$ cat config.mk
export PLATFORM = asap7
export DESIGN_NAME = branch_target_predictor_flat
export DESIGN_NICKNAME = d
export VERILOG_FILES = /design/src/rtl/branch_target_predictor_pkg.sv /design/src/rtl/branch_target_predictor_if.sv /design/src/rtl/branch_target_predictor_sat_ctr.sv /design/src/rtl/branch_target_predictor.sv /design/src/flat_wrapper.sv
export SDC_FILE = /design/constraint.sdc
export NUM_CORES = 2
export LEC_CHECK = 0
export ABC_AREA = 1
export BUFFER_PORTS_ARGS = -buffer_cell BUFx4_ASAP7_75t_R
export CAP_MARGIN = 20
export CORE_ASPECT_RATIO = 0.7
export CORE_MARGIN = 1.2
export CORE_UTILIZATION = 40
export CORNER = TC
export CTS_CLUSTER_SIZE = 28
export DETAILED_ROUTE_END_ITERATION = 10
export PLACE_DENSITY = 0.56
export SLEW_MARGIN = 10
export SYNTH_ARGS = -nofsm -noshare
export SYNTH_HDL_FRONTEND = slang
export SYNTH_SLANG_ARGS = --single-unit
$ cat constraint.sdc
# times in ps, capacitances in fF
create_clock -name clk -period 770 [get_ports clk]
set_input_delay 192.5 -clock clk [delete_from_list [all_inputs] [get_ports clk]]
set_output_delay 192.5 -clock clk [all_outputs]
set_load 2 [all_outputs]
$ cat src/rtl/branch_target_predictor_pkg.sv
// Shared definitions for the branch target buffer: default widths, counter
// encodings and PC index/tag extraction helpers (also usable by the IF stage
// for debug views of the table).
package branch_target_predictor_pkg;

  localparam int ADDR_W_DEF = 32;
  localparam int IDX_W_DEF  = 5;
  localparam int CTR_W_DEF  = 2;
  localparam int TAG_W_DEF  = ADDR_W_DEF - IDX_W_DEF - 2;

  // Direction counter encodings for the default counter width.
  localparam logic [CTR_W_DEF-1:0] CTR_WNT = CTR_W_DEF'((1 << (CTR_W_DEF - 1)) - 1);
  localparam logic [CTR_W_DEF-1:0] CTR_WT  = CTR_W_DEF'(1 << (CTR_W_DEF - 1));
  localparam logic [CTR_W_DEF-1:0] CTR_MAX = '1;

  // Table index: word-aligned PC bits just above the byte offset.
  function automatic logic [IDX_W_DEF-1:0] btb_idx(input logic [ADDR_W_DEF-1:0] pc);
    return IDX_W_DEF'(pc >> 2);
  endfunction

  // Tag: every PC bit above the index.
  function automatic logic [TAG_W_DEF-1:0] btb_tag(input logic [ADDR_W_DEF-1:0] pc);
    return TAG_W_DEF'(pc >> (IDX_W_DEF + 2));
  endfunction

endpackage

$ cat src/rtl/branch_target_predictor_if.sv
// Lookup (IF side), training (EX side) and flush signals of the branch
// target buffer. master = pipeline, slave = predictor.
interface branch_target_predictor_if #(
  parameter int ADDR_W = 32
);

  logic              flush;
  logic [ADDR_W-1:0] lk_pc;
  logic              lk_hit;
  logic              lk_taken;
  logic [ADDR_W-1:0] lk_target;
  logic              upd_en;
  logic [ADDR_W-1:0] upd_pc;
  logic              upd_taken;
  logic [ADDR_W-1:0] upd_target;

  modport master (
    output flush, lk_pc, upd_en, upd_pc, upd_taken, upd_target,
    input  lk_hit, lk_taken, lk_target
  );

  modport slave (
    input  flush, lk_pc, upd_en, upd_pc, upd_taken, upd_target,
    output lk_hit, lk_taken, lk_target
  );

endinterface

$ cat src/rtl/branch_target_predictor_sat_ctr.sv
// Combinational next-value unit for an N-bit saturating direction counter:
// increments on taken, decrements on not-taken, never wraps.
module btb_sat_ctr #(
  parameter int CTR_W = 2
) (
  input  logic [CTR_W-1:0] ctr,
  input  logic             taken,
  output logic [CTR_W-1:0] nxt
);

  // Step toward the observed direction, holding at the rails.
  always_comb begin
    nxt = ctr;
    if (taken) begin
      if (ctr != '1) nxt = ctr + 1'b1;
    end else begin
      if (ctr != '0) nxt = ctr - 1'b1;
    end
  end

endmodule

$ cat src/rtl/branch_target_predictor.sv
// Direct-mapped branch target buffer: tagged entries with a saturating
// direction counter. Lookup is combinational off the flop arrays (no bypass
// of a same-cycle update); training and flush take effect on the next edge.
module branch_target_predictor
  import branch_target_predictor_pkg::*;
#(
  parameter int ADDR_W = ADDR_W_DEF,
  parameter int IDX_W  = IDX_W_DEF,
  parameter int CTR_W  = CTR_W_DEF
) (
  input  logic                          clk,
  input  logic                          rst,
  branch_target_predictor_if.slave      bus
);

  localparam int ENTRIES = 2 ** IDX_W;
  localparam int TAG_W   = ADDR_W - IDX_W - 2;
  localparam logic [CTR_W-1:0] RST_CTR   = CTR_W'((1 << (CTR_W - 1)) - 1);
  localparam logic [CTR_W-1:0] ALLOC_CTR = CTR_W'(1 << (CTR_W - 1));

  logic              valid_q  [ENTRIES];
  logic [TAG_W-1:0]  tag_q    [ENTRIES];
  logic [ADDR_W-1:0] target_q [ENTRIES];
  logic [CTR_W-1:0]  ctr_q    [ENTRIES];

  logic [IDX_W-1:0]  lk_idx, upd_idx;
  logic [TAG_W-1:0]  lk_tag, upd_tag;
  logic              upd_hit;
  logic [CTR_W-1:0]  upd_ctr_nxt;
  logic              unused_pc_lsbs;

  assign lk_idx  = bus.lk_pc[IDX_W+1:2];
  assign lk_tag  = bus.lk_pc[ADDR_W-1:IDX_W+2];
  assign upd_idx = bus.upd_pc[IDX_W+1:2];
  assign upd_tag = bus.upd_pc[ADDR_W-1:IDX_W+2];

  // Byte offset bits never participate in prediction.
  assign unused_pc_lsbs = ^{bus.lk_pc[1:0], bus.upd_pc[1:0]};

  // Lookup: read the stored entry, forcing clean zeros on a miss.
  always_comb begin
    bus.lk_hit    = valid_q[lk_idx] && (tag_q[lk_idx] == lk_tag);
    bus.lk_taken  = 1'b0;
    bus.lk_target = '0;
    if (bus.lk_hit) begin
      bus.lk_taken  = ctr_q[lk_idx][CTR_W-1];
      bus.lk_target = target_q[lk_idx];
    end
  end

  assign upd_hit = valid_q[upd_idx] && (tag_q[upd_idx] == upd_tag);

  btb_sat_ctr #(.CTR_W(CTR_W)) u_sat_ctr (
    .ctr   (ctr_q[upd_idx]),
    .taken (bus.upd_taken),
    .nxt   (upd_ctr_nxt)
  );

  // Table state: reset clears everything, flush drops valids, else train.
  always_ff @(posedge clk) begin
    if (rst) begin
      for (int i = 0; i < ENTRIES; i++) begin
        valid_q[i]  <= 1'b0;
        tag_q[i]    <= '0;
        target_q[i] <= '0;
        ctr_q[i]    <= RST_CTR;
      end
    end else if (bus.flush) begin
      for (int i = 0; i < ENTRIES; i++) begin
        valid_q[i] <= 1'b0;
      end
    end else if (bus.upd_en) begin
      if (upd_hit) begin
        ctr_q[upd_idx] <= upd_ctr_nxt;
        if (bus.upd_taken) target_q[upd_idx] <= bus.upd_target;
      end else if (bus.upd_taken) begin
        // Taken miss replaces whatever lived at this index.
        valid_q[upd_idx]  <= 1'b1;
        tag_q[upd_idx]    <= upd_tag;
        target_q[upd_idx] <= bus.upd_target;
        ctr_q[upd_idx]    <= ALLOC_CTR;
      end
    end
  end

endmodule

$ cat src/flat_wrapper.sv
// flat-port wrapper written by rule: the top's interface ports become plain ports
module branch_target_predictor_flat import branch_target_predictor_pkg::*;
#(
  parameter int ADDR_W = ADDR_W_DEF,
  parameter int IDX_W  = IDX_W_DEF,
  parameter int CTR_W  = CTR_W_DEF
)
  (clk, rst, bus_flush, bus_lk_pc, bus_upd_en, bus_upd_pc, bus_upd_taken, bus_upd_target, bus_lk_hit, bus_lk_taken, bus_lk_target);
  branch_target_predictor_if #(.ADDR_W(ADDR_W)) bus_i ();
  input  logic clk;
  input  logic rst;
  input wire logic [$bits(bus_i.flush)-1:0] bus_flush;
  input wire logic [$bits(bus_i.lk_pc)-1:0] bus_lk_pc;
  input wire logic [$bits(bus_i.upd_en)-1:0] bus_upd_en;
  input wire logic [$bits(bus_i.upd_pc)-1:0] bus_upd_pc;
  input wire logic [$bits(bus_i.upd_taken)-1:0] bus_upd_taken;
  input wire logic [$bits(bus_i.upd_target)-1:0] bus_upd_target;
  output wire logic [$bits(bus_i.lk_hit)-1:0] bus_lk_hit;
  output wire logic [$bits(bus_i.lk_taken)-1:0] bus_lk_taken;
  output wire logic [$bits(bus_i.lk_target)-1:0] bus_lk_target;
  assign bus_i.flush = bus_flush;
  assign bus_i.lk_pc = bus_lk_pc;
  assign bus_i.upd_en = bus_upd_en;
  assign bus_i.upd_pc = bus_upd_pc;
  assign bus_i.upd_taken = bus_upd_taken;
  assign bus_i.upd_target = bus_upd_target;
  assign bus_lk_hit = bus_i.lk_hit;
  assign bus_lk_taken = bus_i.lk_taken;
  assign bus_lk_target = bus_i.lk_target;
  branch_target_predictor #(.ADDR_W(ADDR_W), .IDX_W(IDX_W), .CTR_W(CTR_W)) u_core (.clk(clk), .rst(rst), .bus(bus_i));
endmodule
## After elaboration in Yosys (flattened, before gate mapping)

Memories as Yosys holds them, arrays and structs flattened.
Index checks and enable logic that the tools add are counted.

| storage, ports and cells | value |
|---|---|
| bits in registers | 0 |
| memory bits (writable) | 1920 |
| bits of input ports | 101 |
| output and inout port bits | 34 |
| word-level logic and storage cells | 122 |
| memories kept | 4 |

| cells by class | value |
|---|---|
| $add $sub $neg | 2 |
| equal/unequal tests | 3 |
| multiplexer cells | 72 |
| bitwise gates (word level) | 34 |
| reduce and logical (&&, ||, !) cells | 7 |

Memories:

| memory | words | width | read ports | clocked after memory_dff | wr ports | RTL line | source |
|---|---|---|---|---|---|---|---|
| u_core.target_q | 32 | 32 | 1 | 0 | 32 | branch_target_predictor.sv:23 | `logic [ADDR_W-1:0] target_q [ENTRIES];` |
| u_core.tag_q | 32 | 25 | 2 | 0 | 32 | branch_target_predictor.sv:22 | `logic [TAG_W-1:0] tag_q [ENTRIES];` |
| u_core.ctr_q | 32 | 2 | 2 | 0 | 32 | branch_target_predictor.sv:24 | `logic [CTR_W-1:0] ctr_q [ENTRIES];` |
| u_core.valid_q | 32 | 1 | 2 | 0 | 32 | branch_target_predictor.sv:21 | `logic valid_q [ENTRIES];` |

Operators by type and width:

| cell | number |
|---|---|
| two-way mux 32 bit | 3 |
| two-way mux 1 bit | 59 |
| == test 25 bit | 2 |
| bitwise OR 1 bit | 34 |
| OR reduction 32 bit | 1 |
| two-way mux 25 bit | 1 |
| OR reduction 25 bit | 1 |
| two-way mux 5 bit | 4 |
| two-way mux 2 bit | 5 |
| adder 2 x 1 -> 2 bit (second input constant) | 1 |
| logical AND 1 bit | 2 |
| inequality test 2 bit (second input constant) | 1 |
| nonzero test 2 bit | 1 |
| OR reduction 2 bit | 1 |
| subtractor 2 x 1 -> 2 bit (second input constant) | 1 |
| OR reduction 1 bit | 1 |

## Longest topological paths before layout

An unclocked memory read counts as a cell.

| depth | value |
|---|---|
| word-level depth | 11 |
| gate-level depth with buffers | 23 |
| mapped depth without buffers | 17 |

## By module

A second synthesis with hierarchy kept.

| unflattened totals | value |
|---|---|
| cells, all modules | 12732 |
| area total of the unflattened synthesis | 1541.777 sq um |

Modules (own cells, without submodules):

| module | times used | cells an instance | area an instance (sq um) | seq. area each (sq um) |
|---|---|---|---|---|
| branch_target_predictor | 1 | 12727 | 1541.208 | 559.872 |
| btb_sat_ctr | 1 | 5 | 0.569 | 0.000 |

## Worst setup path after synthesis

OpenSTA, ideal clock, no wires.

| path | value |
|---|---|
| path type | input port to output port |
| start point | input bus_lk_pc[3] |
| end point | output bus_lk_target[10] |
| arrival | 609.5 ps |
| data required time | 577.5 ps |
| slack | -32.0 ps |
| stages | 17 |
| path buffers | 5 |
| cell sequence | BUFx2 > INVx1 > BUFx2 > BUFx2 > BUFx2 > AO32x1 > AOI21x1 > NAND2x1 > AOI21x1 > OAI21x1 > NAND2x1 > NOR2x1 > NAND2x1 > NOR2x1 > NAND2x1 > BUFx2 > NOR3x1 |

| on the way | value |
|---|---|
| longest elaborated chain between the ends | 4 |
| elaborated cells between the ends (all ways) | 6 |
| classes of those cells | eq/ne (1); mux (1); reduce/logical (1); memory (3) |

Ends and longest elaborated chain:

| what | RTL line | source |
|---|---|---|
| start: declaration | flat_wrapper.sv:13 | `input wire logic [$bits(bus_i.lk_pc)-1:0] bus_lk_pc;` |
| memory (32 x 25 bit) | - |  |
| == test 25 bit | branch_target_predictor.sv:42 | `bus.lk_hit = valid_q[lk_idx] && (tag_q[lk_idx] == lk_tag);` |
| logical AND 1 bit | branch_target_predictor.sv:42 |  |
| two-way mux 32 bit (*) | branch_target_predictor.sv:45 | `if (bus.lk_hit) begin` |
| end: declaration | flat_wrapper.sv:20 | `output wire logic [$bits(bus_i.lk_target)-1:0] bus_lk_target;` |

Mark *: on every way between the ends. The rest lies on a longest branch, timed or not.

## Worst setup path after layout

| path | value |
|---|---|
| start point | input bus_lk_pc[3] |
| end point | output bus_lk_target[7] |

The elaborated chain is that of the path after synthesis.

==> impl_metrics.env <==
export IMPL_rsz0062_at_grt="yes"
export IMPL_hold_path_startpoint="u_core.tag_q[9][20]"
export IMPL_finalMaxSlewViolations=0
export IMPL_cpLargestDelayFamily="buffers and inverters"
export IMPL_portBuffers=130
export IMPL_netlist_area_sq_um=1500
export IMPL_place_congestion=0.623
export IMPL_fp_dieW_um=75.7
export IMPL_place_area_sq_um=1520
export IMPL_synthFlopType="DFFHQNx1"
export IMPL_fillCellCount=17347
export IMPL_synth_most_common_cell="DFFHQNx1"
export IMPL_boundaryPins=135
export IMPL_seq_area_frac_synth=0.373
export IMPL_drt_iter0_drc=2985
export IMPL_setup_tns_ps=-2653
export IMPL_cts_buffers=102
export IMPL_setup_violations=34
export IMPL_syn_nets=12207
export IMPL_hold_path_class="reg -> reg"
export IMPL_synth_top_area_frac=0.373
export IMPL_crit_path_frequent_cell="NAND2x1"
export IMPL_vias=121772
export IMPL_multiInputGateArea_sq_um=775
export IMPL_r2r_start="u_core.tag_q[15][4]"
export IMPL_gr_usage_all_layers=0.148
export IMPL_ff_latch_area_sq_um=560
export IMPL_grt_pass1_vias=101102
export IMPL_powerDensity_nw_per_um2=4110
export IMPL_grt_overflow=0
export IMPL_cp_startpoint="bus_lk_pc[3]"
export IMPL_yosys_top_cells_count="DFFHQNx1 (1,920), AO21x1 (1,651), INVx1 (1,606)"
export IMPL_cts_max_path_buffers=3
export IMPL_fmax_ghz=1.17
export IMPL_outcome="finished, violations left"
export IMPL_dr_pass1_iters=5
export IMPL_syn_avg_cell_area_sq_um=0.124
export IMPL_rows=189
export IMPL_layout_drive_gt1_share=0.160
export IMPL_leakage_nw=1470
export IMPL_die_h_um=53.7
export IMPL_crit_arrival_ps=662
export IMPL_cts_root_buffer="BUFx16f"
export IMPL_end_kind="output port"
export IMPL_slew_headroom=0.0750
export IMPL_timing_final_ws_setup_ps=-84.6
export IMPL_h_tree_depth=3
export IMPL_clkSinkCount=1920
export IMPL_start_kind="input port"
export IMPL_cp_max_fo=12
export IMPL_worst_slew_pin_slew_ps=296
export IMPL_clock_latency_ps=119
export IMPL_antennaDiodeCount=0
export IMPL_remaining_drc_errors=0
export IMPL_yosys_warnings=1
export IMPL_final_cell_area_sq_um=1600
export IMPL_finalCritPeriodShare=1.11
export IMPL_finalHoldViolations=0
export IMPL_preCtsSetupSlack_ps=-101
export IMPL_cp_slowest_cell="BUFx3"
export IMPL_synth_seq_cells=1920
export IMPL_maxCapViolations=0
export IMPL_dieArea_sq_um=4060
export IMPL_cts_tree="built"
export IMPL_num_nets_final=11949
export IMPL_period_minus_slack_ps=855
export IMPL_syn_to_final_growth_pct=6.27
export IMPL_grt_max_degree=227
export IMPL_dpl_hpwl_um=34200
export IMPL_slowest_delay_ps=35
export IMPL_start_util=0.402
export IMPL_synth_top_cell_by_area="DFFHQNx1"
export IMPL_synthArstFlopShare=0
export IMPL_wirelength_um=52700
export IMPL_coreArea_sq_um=3730
export IMPL_synthTopCellsByArea="DFFHQNx1 (37%), AO21x1 (9.6%), AO32x1 (8.4%)"
export IMPL_worst_ep_required_time_ps=578
export IMPL_path_class="in -> out"
export IMPL_finClkSkew_ps=19.4
export IMPL_path_clk_slew_ps=21
export IMPL_routedWlPerCell_um=4.22
export IMPL_routed_via_density=9.74
export IMPL_ir_worst_vdd_mv=3.35
export IMPL_cp_cell_sequence="BUFx12, INVx11, BUFx3, AO21x1, AO21x1, NAND2x1, OAI21x1, AO21x1, AOI21x1, NOR2x1, NAND2x1, NAND2x1, NOR2x1, NAND2x1, NOR2x1, NAND2x2, BUFx12f, BUFx12f, BUFx12f, NOR3x2, BUFx6f"
export IMPL_antenna_left=0
export IMPL_violations="negative setup slack"
export IMPL_synth_distinct_cells=42
export IMPL_path_buf_inv=7
export IMPL_grt_pass1_wl_um=71600
export IMPL_postSynthCellCount=12106
## power by group
part	internal (W)	switching, W	leakage (nW)
Combinational	0.000286	0.000544	955
Sequential	0.00296	0.00000532	420
Clock	0.00166	0.00111	94.1
Total	0.00491	0.00166	1470
## through the flow
stage	instances	total power [W]	hold WS, ps	utilization
after floorplan	12106	0.00366	49.9	-
after global placement	12266	0.00386	50.9	0.407
after detailed placement	12266	0.00387	51.2	0.407
after CTS	12489	0.00655	51.3	0.426
after global routing	12503	0.00666	51.6	0.428
final	12503	0.00657	50.7	0.428
## worst reg2reg max path: cells and delay by family, from the launching register on
kind / cells / stage delay [ps]
simple gates: 10 / 257
buf+inv: 4 / 127
compound gates: 4 / 99
flops: 1 / 57
## logic make-up (layout without fill, tap and decap cells)
group,Yosys count,after routing,synth area share
DFF,1920,1920,0.373
and+or+nand+nor,2202,2202,0.136
AOI/OAI and AO/OA,5090,5090,0.375
xor gates and xnor gates,15,15,0.00160
buffers and inverters,2879,2707,0.114
## state kept, by name (all words and copies together), names as in the netlist
| register | count |
|---|---|
| u_core.valid_q | 32 |
| u_core.tag_q | 800 |
| u_core.target_q | 1024 |
| u_core.ctr_q | 64 |
## path summary, 6_finish.rpt
check	end	slack, ps	cells past startpoint
max	bus_lk_target[7]	-85	21
min	u_core.tag_q[9][20]	51	1
max reg2reg	u_core.tag_q[9][18]	218	18
min reg2reg	u_core.tag_q[9][20]	51	1
## area by class of cell
cell class              count  area share
clock buffers             171      0.0358
clock inverters            19     0.00193
inverters                1615      0.0449
multi-input cells        7307       0.485
flip-flops and latches   1920       0.351
well taps                 569      0.0104
repair buffers            902      0.0709
## repair_timing
item,4_1_cts,5_1_grt
setup buffers,21,10
setup endpoints to repair,34,34
gates cloned,12,4
hold buffers,0,0
pin swaps,27,45
gates resized for setup,135,72
## cells in the final DEF, fill, tap and decap left out, drive strengths merged, types with 12 or more instances in the layout
| cell | n |
|---|---|
| AO32 | 1081 |
| INV | 1630 |
| XOR2 | 13 |
| AOI21 | 532 |
| OR2 | 88 |
| AO221 | 12 |
| OAI21 | 608 |
| NAND2 | 888 |
| NAND3 | 67 |
| BUF | 1073 |
| AND3 | 98 |
| AO21 | 1651 |
| OR3 | 102 |
| OA21 | 379 |
| DFFHQN | 1920 |
| OA22 | 16 |
| NOR2 | 753 |
| AND2 | 154 |
| NOR3 | 51 |
| OA211 | 52 |
| AOI22 | 16 |
| OAI22 | 726 |
## per-layer routing
layer / share of wire / routed length (um) / GRT usage
M5: 0.025 / 1330 / 0.0246
M7: 0 / 0 / 0
M2: 0.36 / 19100 / 0.356
M4: 0.18 / 9380 / 0.0794
M3: 0.43 / 22900 / 0.270
M6: 0.0012 / 62 / 0.000846
(Power assumes the default switching activity.)
